## config.mk

```make
export PLATFORM = ihp-sg13g2
export DESIGN_NAME = simple_dual_rf_sched
export DESIGN_NICKNAME = d
export VERILOG_FILES = /design/src/rtl/simple_dual_rf_sched_pkg.sv /design/src/rtl/simple_dual_rf_sched_byte_merge.sv /design/src/rtl/simple_dual_rf_sched.sv
export SDC_FILE = /design/constraint.sdc
export NUM_CORES = 1
export LEC_CHECK = 0
export BUFFER_PORTS_ARGS = -buffer_cell sg13g2_buf_2
export CORE_ASPECT_RATIO = 2
export CORE_MARGIN = 20
export CORE_UTILIZATION = 36
export CTS_CLUSTER_DIAMETER = 60
export DETAILED_ROUTE_END_ITERATION = 10
export PLACE_DENSITY = 0.72
export RECOVER_POWER = 50
export SYNTH_ARGS = -nofsm -noshare
export SYNTH_HDL_FRONTEND = slang
export SYNTH_SLANG_ARGS = --single-unit
```

## constraint.sdc

```tcl
create_clock -name clk -period 1.8 [get_ports clk]
set_clock_uncertainty 0.2 [all_clocks]
set_input_delay 0.36 -clock clk [delete_from_list [all_inputs] [get_ports clk]]
set_output_delay 0.36 -clock clk [all_outputs]
set_load 0.03 [all_outputs]
```

## src/rtl/simple_dual_rf_sched_pkg.sv

```systemverilog
// Shared types and helpers for the simple_dual_rf bank scheduler.
package cache_pkg;

    typedef enum logic [1:0] {
        IDLE = 2'd0,
        FILL = 2'd1,
        DONE = 2'd2
    } sched_state_e;

    // Offset-within-line width; lines are at least two words, so this is never zero.
    function automatic int calc_off_w(input int line_words);
        return $clog2(line_words);
    endfunction

endpackage

```

## src/rtl/simple_dual_rf_sched_byte_merge.sv

```systemverilog
// Column-wise merge: each column takes new_word where wen is set, else old_word.
module byte_merge #(
    parameter int NUM_COL   = 4,
    parameter int COL_WIDTH = 8
) (
    input  logic [NUM_COL*COL_WIDTH-1:0] old_word,
    input  logic [NUM_COL*COL_WIDTH-1:0] new_word,
    input  logic [NUM_COL-1:0]           wen,
    output logic [NUM_COL*COL_WIDTH-1:0] merged
);

    for (genvar c = 0; c < NUM_COL; c++) begin : g_col
        assign merged[c*COL_WIDTH +: COL_WIDTH] = wen[c] ? new_word[c*COL_WIDTH +: COL_WIDTH]
                                                         : old_word[c*COL_WIDTH +: COL_WIDTH];
    end

endmodule

```

## src/rtl/simple_dual_rf_sched.sv

```systemverilog
// Arbitrates the bank write port between line refills and single stores, and returns
// read data one cycle later with same-cycle write-collision bypass and hold-over.
module simple_dual_rf_sched
    import cache_pkg::*;
#(
    parameter int NUM_COL    = 4,
    parameter int COL_WIDTH  = 8,
    parameter int ADDR_WIDTH = 10,
    parameter int LINE_WORDS = 8
) (
    input  logic                          clk,
    input  logic                          rst,
    input  logic                          rd_valid,
    input  logic [ADDR_WIDTH-1:0]         rd_addr,
    output logic                          rd_rvalid,
    output logic [NUM_COL*COL_WIDTH-1:0]  rd_data,
    input  logic                          st_valid,
    output logic                          st_ready,
    input  logic [ADDR_WIDTH-1:0]         st_addr,
    input  logic [NUM_COL-1:0]            st_wen,
    input  logic [NUM_COL*COL_WIDTH-1:0]  st_data,
    input  logic                          rf_start,
    input  logic [ADDR_WIDTH-1:0]         rf_base,
    input  logic                          rf_valid,
    output logic                          rf_ready,
    input  logic [NUM_COL*COL_WIDTH-1:0]  rf_data,
    output logic                          rf_done,
    output logic                          ram_en,
    output logic [ADDR_WIDTH-1:0]         ram_addrA,
    input  logic [NUM_COL*COL_WIDTH-1:0]  ram_doutA,
    output logic [NUM_COL-1:0]            ram_wen,
    output logic [ADDR_WIDTH-1:0]         ram_addrB,
    output logic [NUM_COL*COL_WIDTH-1:0]  ram_dinB
);

    localparam int W     = NUM_COL * COL_WIDTH;
    localparam int OFF_W = calc_off_w(LINE_WORDS);

    sched_state_e          state_q, state_d;
    logic [OFF_W-1:0]      beat_cnt_q, beat_cnt_d;
    logic [ADDR_WIDTH-1:0] line_base_q, line_base_d;
    logic                  rd_rvalid_q, rd_rvalid_d;
    logic [W-1:0]          hold_q, hold_d;
    logic [NUM_COL-1:0]    hit_wen_q, hit_wen_d;
    logic [W-1:0]          hit_din_q, hit_din_d;
    logic [W-1:0]          merged;

    always_ff @(posedge clk) begin
        if (rst) begin
            state_q     <= IDLE;
            beat_cnt_q  <= '0;
            line_base_q <= '0;
            rd_rvalid_q <= 1'b0;
            hold_q      <= '0;
            hit_wen_q   <= '0;
            hit_din_q   <= '0;
        end else begin
            state_q     <= state_d;
            beat_cnt_q  <= beat_cnt_d;
            line_base_q <= line_base_d;
            rd_rvalid_q <= rd_rvalid_d;
            hold_q      <= hold_d;
            hit_wen_q   <= hit_wen_d;
            hit_din_q   <= hit_din_d;
        end
    end

    // Write-port mux: stores own the port in IDLE, refill beats in FILL.
    always_comb begin
        ram_wen   = '0;
        ram_addrB = st_addr;
        ram_dinB  = st_data;
        if (state_q == IDLE && st_valid) begin
            ram_wen = st_wen;
        end else if (state_q == FILL && rf_valid) begin
            ram_wen   = '1;
            ram_addrB = line_base_q | ADDR_WIDTH'(beat_cnt_q);
            ram_dinB  = rf_data;
        end
    end

    always_comb begin
        state_d     = state_q;
        beat_cnt_d  = beat_cnt_q;
        line_base_d = line_base_q;
        unique case (state_q)
            IDLE: if (rf_start) begin
                state_d     = FILL;
                beat_cnt_d  = '0;
                line_base_d = rf_base & ~ADDR_WIDTH'(LINE_WORDS - 1);
            end
            FILL: if (rf_valid) begin
                beat_cnt_d = beat_cnt_q + 1'b1;
                if (beat_cnt_q == OFF_W'(LINE_WORDS - 1))
                    state_d = DONE;
            end
            DONE:    state_d = IDLE;
            default: state_d = IDLE;
        endcase
    end

    // The bank returns old data on a same-address collision, so remember what was written.
    always_comb begin
        hit_wen_d = '0;
        hit_din_d = ram_dinB;
        if (rd_valid && (|ram_wen) && rd_addr == ram_addrB)
            hit_wen_d = ram_wen;
    end

    byte_merge #(
        .NUM_COL  (NUM_COL),
        .COL_WIDTH(COL_WIDTH)
    ) u_bypass (
        .old_word(ram_doutA),
        .new_word(hit_din_q),
        .wen     (hit_wen_q),
        .merged  (merged)
    );

    // doutA is only meaningful in the rvalid cycle; afterwards the held copy is presented.
    always_comb begin
        rd_rvalid_d = rd_valid;
        rd_data     = rd_rvalid_q ? merged : hold_q;
        hold_d      = rd_data;
    end

    assign rd_rvalid = rd_rvalid_q;
    assign st_ready  = (state_q == IDLE);
    assign rf_ready  = (state_q == FILL);
    assign rf_done   = (state_q == DONE);
    assign ram_en    = rd_valid | (|ram_wen);
    assign ram_addrA = rd_addr;

endmodule
```

After elaboration in Yosys (flattened, before gate mapping)
Cells that the tools add are included.
{ "totals": {"inputBits": 136, "elab_cells": 47, "output_inout_bits": 93, "regBits": 81} }
{ "op_classes": {"n_reduce_logical": 11, "muxes": 18, "n_eq_ne": 7, "n_addsub": 1, "bitwise_logic": 3} }
{ "ops": {"columns": ["op", "count"], "rows": [
  ["$mux W32", 3],
  ["$mux W8", 4],
  ["$mux W10", 2],
  ["$eq A10 B10 Y1", 1],
  ["$or A10 B3 Y10", 1],
  ["$mux W4", 2],
  ["$mux W2", 3],
  ["$mux W3", 2],
  ["$pmux W3 S2", 1],
  ["$reduce_and A3 Y1", 2],
  ["$logic_and A1 B1 Y1", 4],
  ["$ne A2 B1 Y1 const B", 2],
  ["$pmux W2 S2", 1],
  ["$reduce_or A4 Y1", 1],
  ["$add A3 B1 Y3 const B", 1],
  ["$eq A3 B3 Y1 const B", 1],
  ["$eq A2 B1 Y1 const B", 1],
  ["$eq A2 B2 Y1 const B", 1],
  ["$logic_not A2 Y1", 1],
  ["$ne A2 B2 Y1 const B", 1],
  ["$reduce_and A2 Y1", 1],
  ["$reduce_bool A2 Y1", 1],
  ["$reduce_or A2 Y1", 1],
  ["$not A1 Y1", 1],
  ["$or A1 B1 Y1", 1]
]} }

Longest topological paths before layout
Gate-level depths: netlist of run 1.
{ "logic_depth": {"depth_word": 9, "depth_mapped": 8, "depth_no_buf": 5} }

By module
Synthesis of run 1 repeated with hierarchy kept, for this count alone.
{ "hier_totals": {"hier_cells": 388, "hier_area_um2": 7896.2} }
{ "modules_own_cells": {"columns": ["mod", "area_each_um2", "seq_area_each_um2", "instances", "cells_per_inst"], "rows": [
  ["simple_dual_rf_sched", 7134.1, 3968.1, 1, 352],
  ["byte_merge", 762.0, 0.0, 1, 36]
]} }

Least setup slack after synthesis of run 1
Ideal clock, no wire load.
{ "synth_timing": {"path_type": "input to output", "start": "input port rf_valid", "end": "output port ram_addrB[2]", "path_slack_ns": 0.154, "stages": 5, "t_arrival_ns": 1.086, "t_required_ns": 1.240, "cell_sequence": "nand3b_1 > buf_4 > buf_4 > buf_1 > o21ai_1"} }
{ "synth_via": {"elab_chain_cells": 3} }
{ "synth_rtl": {"columns": ["element", "line", "source"], "rows": [
  ["from (decl)", "simple_dual_rf_sched.sv:24", "input logic rf_valid,"],
  ["$logic_and A1 B1 Y1", "simple_dual_rf_sched.sv:75", "end else if (state_q == FILL && rf_valid) begin"],
  ["$mux W10", "simple_dual_rf_sched.sv:75", null],
  ["$mux W10", "simple_dual_rf_sched.sv:73", "if (state_q == IDLE && st_valid) begin"],
  ["to (decl)", "simple_dual_rf_sched.sv:32", "output logic [ADDR_WIDTH-1:0] ram_addrB,"]
]} }
Every way passes these cells.

Worst setup path after layout of run 1
{ "layout_timing": {"start": "register state_q[1]", "end": "output port ram_dinB[0]"} }
{ "layout_via": {"elab_chain_cells": 4, "elab_cells_between_ends": 6} }
{ "layout_rtl": {"columns": ["element", "line", "source"], "rows": [
  ["from (decl)", "simple_dual_rf_sched.sv:39", "sched_state_e state_q, state_d;"],
  ["from (signal assigned)", "simple_dual_rf_sched.sv:58", "state_q <= state_d;"],
  ["$eq A2 B1 Y1", "simple_dual_rf_sched.sv:75", null],
  ["$logic_and A1 B1 Y1", "simple_dual_rf_sched.sv:75", null],
  ["$mux W32", "simple_dual_rf_sched.sv:75", null],
  ["$mux W32 (*)", "simple_dual_rf_sched.sv:73", null],
  ["to (decl)", "simple_dual_rf_sched.sv:33", "output logic [NUM_COL*COL_WIDTH-1:0] ram_dinB"]
]} }
Mark *: on every way between the ends. The rest lies on a longest branch, timed or not.

==> reports/metrics.cfg, run 1 <==
[outcome]
status = complete, but fails checks
violations = fanout limit

[synth]
avgSynthCellArea_um2 = 19.5
yosysWarnings = 1
seq_area_frac_synth = 0.509
netlist_instances = 399
synth_area_um2 = 7800
ys_types = 26
yosys_register_bits = 81

[layout]
layout_commonest_cell = buf_2
antenna_cells = 0
stdcell_count = 755
area_growth_pct = 51.7
layout_common_cells = buf_2, mux2_1, tiehi
drive_above_1_share = 0.336
nNetsFinal = 878

[critical_path]
critical_path_class = register to output pin
arrival_ns = 1.21
crit_path_cell_trace = nand3b_1 > buf_8 > buf_16 > buf_4 > mux2_1 > buf_8
start_kind = register
worstPathMaxFanout = 7
max_stage_delay_ns = 0.18
worstSetupEndpointType = output pin
cp_common_cell = buf_8
slowest_stage = dfrbpq_2
required_ns = 1.24

[timing]
rsz0062_at_grt = true
setup_viol = 0
finalCritPeriodShare = 0.984
fmax_mhz = 564
layout_min_cycle_time_ns = 1.77
tightestPinTransition_ns = 0.289
slew_headroom = 0.885
drv_slew = 0
drv_fanout = 1
finalHoldViolations = 0

[detailed_routing]
first_pass_iters = 4
wl_per_cell_um = 28.6
dr.first_iter.drc_count = 169
vias_per_cell = 5.06
vias = 3819
drc = 0
drt_wl_total_um = 21600
antenna_left = 0

[clock_tree]
numCtsBuffers = 17
ctsHoldBuffers = 0
clkLatencyLatePin_ns = 0.30
cts.sink_count = 81
cts_root_buffer = buf_8
clock_path_buffers = 2
clkTransAtPathRegs_ns = 0.03
htreeDepth = 4
cts_tree = built

[place]
dp_hpwl_um = 17400
gp_congestion = 0.626
dp_cells = 694
portBuffers = 225

[power_and_ir_drop]
power_density_nw_per_um2 = 449
p_total_mw = 5.32
power.leakage_nw = 670
ir_drop_v = 0.00705

[global_route]
grt_pass1_vias = 3950
grt_max_degree = 17
antenna_found_initial = 0
grt_pass1_wl_um = 30400
overflow = 0
track_usage = 0.0797

[min_path]
hold_path.class = input port to register

[die]
std_cell_rows = 54
tap_cells = 0
die_h_um = 248
dieWidth_um = 144
initial_core_util = 0.368
io-pin-count = 229
core_area_um2 = 21200
fp.dieArea_um2 = 35700

[flow_run]
timing.max_cap.violations = 0

-- kinds of logic (layout without fill, tap and decap cells) --
logic type                after synthesis  count (layout)  synth area share
DFF                                    81              81             0.509
xor gates and xnor gates               10              10            0.0186
muxes                                 105             105             0.244
other                                   1              81          0.000931
and+or+nand+nor                       124             124             0.142
buffers and inverters                  53             329            0.0526
AOI/OAI and AO/OA                      25              25            0.0326
-- synthesized netlist by cell type --
master | instances | area share
inv_1 | 15 | 0.010
dfrbpq_1 | 81 | 0.51
o21ai_1 | 5 | 0.0058
nand2_1 | 19 | 0.018
nor3_1 | 8 | 0.0093
xnor2_1 | 8 | 0.015
a22oi_1 | 2 | 0.0028
buf_2 | 3 | 0.0035
nor2b_1 | 68 | 0.079
nor2_1 | 3 | 0.0028
nand2b_1 | 8 | 0.0093
buf_8 | 2 | 0.0060
a221oi_1 | 3 | 0.0056
xor2_1 | 2 | 0.0037
a21o_1 | 2 | 0.0033
nand3_1 | 4 | 0.0047
mux2_1 | 105 | 0.24
nor2b_2 | 1 | 0.0016
a21oi_1 | 13 | 0.015
nand4_1 | 5 | 0.0070
and2_1 | 4 | 0.0047
tiehi | 1 | 0.00093
nand3b_1 | 3 | 0.0049
buf_1 | 31 | 0.029
buf_4 | 2 | 0.0037
or2_1 | 1 | 0.0012
-- per-layer routing --
| metal | track usage | up-vias | wire length, um |
|---|---|---|---|
| Metal2 | 0.208 | 1717 | 11700 |
| Metal4 | 0 | 0 | 479 |
| Metal3 | 0.122 | 87 | 9400 |
| Metal5 | 0 | - | 0 |
| Metal1 | - | 2015 | - |
-- through the flow --
step	hold WS (ns)	util	TNS, ns	worst slack, ns	instance area [um^2]
finish	0.0399	0.559	0	0.0285	11800
global route	0.0284	0.559	-0.208	-0.0237	11800
CTS	0.0259	0.540	0	0.0151	11400
detailed placement	0.108	0.491	0	0.0243	10400
global placement	0.0956	0.491	-0.00316	-0.00316	10400
floorplan	0.0773	-	0	0.154	8380
-- registers in the layout (all words and copies together), names as in the netlist --
name,flops
hit_din_q,32
hold_q,32
line_base_q,7
hit_wen_q,4
beat_cnt_q,3
state_q,2
rd_rvalid,1
-- final cells by class --
class	count	area (um^2)
repair buffers	282	2940
fillers	1177	9330
flip-flops and latches	81	3970
tie cells	81	588
clock inverters	15	81.6
inverters	15	81.6
multi-input cells	264	3420
clock buffers	17	749
-- where the power goes --
part,internal [mW],switching [mW]
Clock,1.35,0.608
Combinational,0.398,0.393
Sequential,2.54,0.0223
-- critical path, delay by kind of cell (launching register included) --
kind          cells  cell delay (ns)
simple gates      1             0.16
buf+inv           4             0.39
mux               1             0.18
flops             1             0.18
-- what timing repair did --
action                     4_1_cts  5_1_grt
pin swaps                        1        1
gates cloned                     0        0
setup buffers                   11       18
setup endpoints to repair       57       35
gates resized for setup         26       37
-- worst paths after layout --
path | from | to | slack (ns) | depth (start not counted)
max | state_q[1] | ram_dinB[0] | 0.03 | 6
min | rf_base[9] | line_base_q[9] | 0.04 | 3
max reg2reg | state_q[1] | hit_wen_q[0] | 0.13 | 9
min reg2reg | line_base_q[6] | line_base_q[6] | 0.12 | 2
Power figures use the tool's default switching activity.
==> run 2, diff against run 1 <==
--- a/config.mk
+++ b/config.mk
@@ -6,6 +6,7 @@
 export NUM_CORES = 1
 export LEC_CHECK = 0
 export BUFFER_PORTS_ARGS = -buffer_cell sg13g2_buf_2
+export CAP_MARGIN = 20
 export CORE_ASPECT_RATIO = 2
 export CORE_MARGIN = 20
 export CORE_UTILIZATION = 36
==> constraint.sdc (replaced) <==
create_clock -name clk -period 1.8 [get_ports clk]
set_clock_uncertainty 0.2 [all_clocks]
set_input_delay 0.36 -clock clk [delete_from_list [all_inputs] [get_ports clk]]
set_output_delay 0.36 -clock clk [all_outputs]
set_load 0.1 [all_outputs]
==> run 2 against run 1 <==
Effect of this change: the run still ends with fanout limit unresolved; register-to-register slack better by 0.16 ns; combinational power up 79%; via count down 0.39%; setup slack better by 0.035 ns; cell count up 1.5%; worst hold slack better by 0.0076 ns; sequential power about the same; count of clock-buffer cells in the layout unchanged; maximum frequency up 2.0%; final area up 13%; die area unchanged.
==> reports/metrics.cfg, run 2 (synthesis gave the netlist of run 1 again) <==
[critical_path]
start_kind = register
arrival_ns = 1.18  ; -0.03 ns
required_ns = 1.24  ; about the same
critical_path_class = register to output pin
worstSetupEndpointType = output pin
worstPathMaxFanout = 7  ; unchanged

[timing]
finalCritPeriodShare = 0.965  ; -0.0194
fmax_mhz = 576  ; +2.0%
drv_slew = 0  ; unchanged
setup_viol = 0  ; unchanged
tightestPinTransition_ns = 0.231  ; -0.0579 ns
layout_min_cycle_time_ns = 1.74  ; -0.0350 ns
slew_headroom = 0.908  ; +0.0231
finalHoldViolations = 0  ; unchanged
fin_ws_ns = 0.0635  ; +0.0350 ns
fin_tns_setup_ns = 0  ; unchanged
drv_fanout = 1  ; unchanged

[die]
fp.dieArea_um2 = 35700  ; unchanged
die_h_um = 248  ; unchanged
io-pin-count = 229  ; unchanged
core_area_um2 = 21200  ; unchanged
dieWidth_um = 144  ; unchanged
initial_core_util = 0.368  ; unchanged
tap_cells = 0  ; unchanged
std_cell_rows = 54  ; unchanged

[detailed_routing]
metal2_length_um = 11800  ; +0.65%
dr.first_iter.drc_count = 173  ; +2.4%
vias = 3804  ; -0.39%
wl_per_cell_um = 28.1  ; -1.8%
drc = 0  ; unchanged
wl_metal3_um = 9440  ; +0.43%
vias_per_cell = 4.97  ; -1.8%
antenna_left = 0  ; unchanged
drt_wl_total_um = 21500  ; -0.34%
first_pass_iters = 4  ; unchanged
wl_metal4_um = 290  ; -39%

[clock_tree]
cts_root_buffer = buf_8
cts.sink_count = 81  ; unchanged
clkLatencyLatePin_ns = 0.29  ; about the same
numCtsBuffers = 17  ; unchanged
ctsHoldBuffers = 0  ; unchanged
clock_path_buffers = 2  ; unchanged
clkTransAtPathRegs_ns = 0.03  ; about the same
htreeDepth = 4  ; unchanged
cts_tree = built

[place]
pre_cts_slack_ns = -0.0163  ; -0.0406 ns
portBuffers = 225  ; unchanged
dp_hpwl_um = 18600  ; +7.3%
gp_congestion = 0.634  ; +1.3%

[layout]
postLayoutCoreUtil = 0.633  ; +0.0736
layout_commonest_cell = buf_2
area_growth_pct = 71.7
layout_common_cells = buf_2, tiehi, dfrbpq_1
antenna_cells = 0  ; unchanged
drive_above_1_share = 0.435  ; +0.0983
nNetsFinal = 889  ; +1.3%
largestRegisters = hit_din_q: 32 flops, hold_q: 32 flops, line_base_q: 7 flops

[power_and_ir_drop]
power.leakage_nw = 626  ; -6.6%
ir_drop_v = 0.00735  ; +4.2%
power_density_nw_per_um2 = 442  ; -1.6%

[outcome]
status = complete, but fails checks
violations = fanout limit

[global_route]
antenna_found_initial = 0  ; unchanged
track_usage = 0.0819  ; +0.00212
grt_pass1_vias = 4039  ; +2.3%
grt_pass1_wl_um = 31400  ; +3.2%
grt_max_degree = 17  ; unchanged
overflow = 0  ; unchanged

[flow_run]
timing.max_cap.violations = 0  ; unchanged

[min_path]
hold_path.class = input port to register

==> run 2: routing by layer <==
metal	GRT usage	vias to the layer above	part of all wire
Metal1	-	2034	-
Metal2	0.215	1722	0.55
Metal3	0.124	48	0.44
Metal4	0	0	0.013
Metal5	0	-	0
==> run 2: worst paths after layout <==
kind,start,end,slack (ns),cells after the start
worst max-delay path,state_q[1],ram_addrB[0],0.06,6
worst max register to register,state_q[1],hit_wen_q[1],0.29,8
worst min-delay path,rf_base[8],line_base_q[8],0.05,3
worst min register to register,line_base_q[6],line_base_q[6],0.10,2
==> run 2: area by class of cell <==
| class | count | area, um^2 |
|---|---|---|
| multi-input cells | 264 | 3520 |
| repair buffers | 293 | 4390 |
| inverters | 15 | 87.1 |
| flip-flops and latches | 81 | 3980 |
| clock buffers | 17 | 749 |
| tie cells | 81 | 588 |
| fillers | 1041 | 7770 |
| clock inverters | 15 | 81.6 |
==> run 2: power by group <==
part / internal, mW / switching, mW
Combinational: 0.623 / 0.795
Clock: 1.35 / 0.589
Sequential: 2.54 / 0.0231
==> run 2: through the flow <==
step,hold WS [ns],cell area (um^2),cells,power [mW]
2_1_floorplan,0.0773,8510,479,3.39
3_3_place_gp,0.0934,12200,723,3.94
3_5_place_dp,0.0933,12200,723,3.96
4_1_cts,0.0133,13200,760,5.94
5_1_grt,0.0352,13400,766,6.09
6_report,0.0475,13400,766,5.92
==> run 2: what timing repair did <==
| action | 4_1_cts | 5_1_grt |
|---|---|---|
| pin swaps | 1 | 2 |
| gates resized for setup | 34 | 31 |
| endpoints found under the hold margin | 0 | 0 |
| setup buffers | 5 | 6 |
| setup endpoints to repair | 74 | 63 |
==> run 2: worst max-delay path, cell delays in order, from the launching register on <==
cell	delay, ns
dfrbpq_2	0.19
nand3b_1	0.08
buf_4	0.11
buf_2	0.13
mux2_1	0.19
buf_2	0.10
buf_16	0.09
==> run 3, diff against run 2 <==
--- a/config.mk
+++ b/config.mk
@@ -14,6 +14,7 @@
 export DETAILED_ROUTE_END_ITERATION = 10
 export PLACE_DENSITY = 0.72
 export RECOVER_POWER = 50
+export REMOVE_ABC_BUFFERS = 1
 export SYNTH_ARGS = -nofsm -noshare
 export SYNTH_HDL_FRONTEND = slang
 export SYNTH_SLANG_ARGS = --single-unit
==> run 3 against run 2 <==
Effect of this change: the flow still finishes with violations (fanout limit); clock power about the same; setup slack better by 0.0073 ns; final area up 2.1%; sequential power about the same; utilization up 1.3 points; register-to-register slack worse by 0.10 ns; count of clock-buffer cells in the layout unchanged; critical endpoint is now ram_dinB[26]; die area unchanged; routed wire length up 1.5%; critical path depth unchanged; maximum frequency up 0.42%; first-iteration DRC count down 4.0%.
==> reports/metrics.cfg, run 3 (synthesis gave the netlist of run 1 again) <==
[power_and_ir_drop]
p_total_mw = 5.99  ; +1.1%
power_density_nw_per_um2 = 438  ; -0.94%
power.leakage_nw = 627  ; about the same
ir_drop_v = 0.00554  ; -25%

[critical_path]
start_kind = register
worstPathMaxFanout = 8  ; +1
worstSetupEndpointType = output pin
critical_path_class = register to output pin
required_ns = 1.24  ; about the same
arrival_ns = 1.17  ; about the same

[place]
dp_hpwl_um = 18800  ; +0.74%
pre_cts_slack_ns = 0.0219  ; +0.0381 ns
dp_cells = 711  ; -1.7%
gp_congestion = 0.638  ; +0.65%
portBuffers = 225  ; unchanged

[die]
std_cell_rows = 54  ; unchanged
fp.dieArea_um2 = 35700  ; unchanged
tap_cells = 0  ; unchanged
die_h_um = 248  ; unchanged
initial_core_util = 0.368  ; unchanged
dieWidth_um = 144  ; unchanged
core_area_um2 = 21200  ; unchanged
io-pin-count = 229  ; unchanged

[timing]
fin_ws_ns = 0.0707  ; +0.00729 ns
finalHoldViolations = 0  ; unchanged
fin_tns_setup_ns = 0  ; unchanged
fmax_mhz = 578  ; +0.42%
tightestPinTransition_ns = 0.249  ; +0.0179 ns
slew_headroom = 0.901  ; -0.00715
drv_fanout = 1  ; unchanged
drv_slew = 0  ; unchanged
setup_viol = 0  ; unchanged
layout_min_cycle_time_ns = 1.73  ; -0.00729 ns
finalCritPeriodShare = 0.961  ; -0.00405

[outcome]
status = complete, but fails checks
violations = fanout limit

[layout]
area_growth_pct = 75.3
drive_above_1_share = 0.402  ; -0.0326
stdcell_count = 751  ; -2.0%
antenna_cells = 0  ; unchanged
fillers = 992  ; -4.7%
layout_commonest_cell = buf_2
seq_area_um2 = 3980  ; about the same
layout_common_cells = buf_2, tiehi, mux2_1
nNetsFinal = 874  ; -1.7%
multi_input_area_um2 = 3480  ; -1.2%
largestRegisters = hit_din_q: 32 flops, hold_q: 32 flops, line_base_q: 7 flops
postLayoutCoreUtil = 0.646  ; +0.0131

[clock_tree]
clkLatencyLatePin_ns = 0.29  ; about the same
clock_path_buffers = 2  ; unchanged
htreeDepth = 4  ; unchanged
numCtsBuffers = 17  ; unchanged
cts_root_buffer = buf_8
cts.sink_count = 81  ; unchanged
clkTransAtPathRegs_ns = 0.03  ; about the same
ctsHoldBuffers = 0  ; unchanged
cts_tree = built

[global_route]
grt_pass1_vias = 4098  ; +1.5%
grt_max_degree = 17  ; unchanged
track_usage = 0.0837  ; +0.00187
grt_pass1_wl_um = 32000  ; +1.8%
overflow = 0  ; unchanged
antenna_found_initial = 0  ; unchanged

[detailed_routing]
metal2_length_um = 12000  ; +1.7%
wl_per_cell_um = 29.1  ; +3.5%
antenna_left = 0  ; unchanged
vias_per_cell = 5.05  ; +1.7%
first_pass_iters = 4  ; unchanged
dr.first_iter.drc_count = 166  ; -4.0%
drt_wl_total_um = 21800  ; +1.5%
wl_metal3_um = 9340  ; -1.0%
drc = 0  ; unchanged
wl_metal4_um = 496  ; +71%
vias = 3792  ; -0.32%

[min_path]
hold_path.class = input port to register

[flow_run]
timing.max_cap.violations = 0  ; unchanged

## run 3: timing repair
item                       in CTS  in global routing
setup endpoints to repair      48                 42
pin swaps                       1                  1
setup buffers                   2                  8
gates resized for setup        34                 24
## run 3: worst paths after layout
check	start	to	slack (ns)	depth (start not counted)
hold reg to reg	line_base_q[3]	line_base_q[3]	0.12	2
setup reg to reg	state_q[0]	hit_wen_q[0]	0.19	10
hold / removal	rf_base[4]	line_base_q[4]	0.05	3
setup / recovery	state_q[1]	ram_dinB[26]	0.07	6
## run 3: layout make-up
| type | instances | area share |
|---|---|---|
| clock inverter | 15 | 0.00597 |
| tie | 81 | 0.0430 |
| inverter | 15 | 0.00611 |
| multi-input combinational | 264 | 0.254 |
| sequential | 81 | 0.291 |
| timing repair buffer | 278 | 0.345 |
| clock buffer | 17 | 0.0548 |
## run 3: stage by stage
stage | cell area (um^2) | hold WS [ns]
global route | 13700 | 0.0369
floorplan | 8050 | 0.0708
detailed placement | 12600 | 0.111
CTS | 13600 | 0.0315
finish | 13700 | 0.0451
global placement | 12600 | 0.101
## run 3: routing by layer
layer   part of all wire  track usage
Metal3              0.43        0.123
Metal4             0.023            0
Metal5                 0            0
Metal2              0.55        0.225
## run 3: where the power goes
part	internal [mW]	switching, mW	total (mW)
Combinational	0.669	0.806	1.48
Sequential	2.54	0.0217	2.56
Clock	1.35	0.598	1.95
Total	4.56	1.43	5.99
## run 3: worst max-delay path: stages, from the launching register on
cell and delay (ns):
dfrbpq_2 0.19, nand3b_1 0.07, buf_4 0.10, buf_8 0.09, buf_4 0.11, mux2_2 0.21, buf_16 0.10
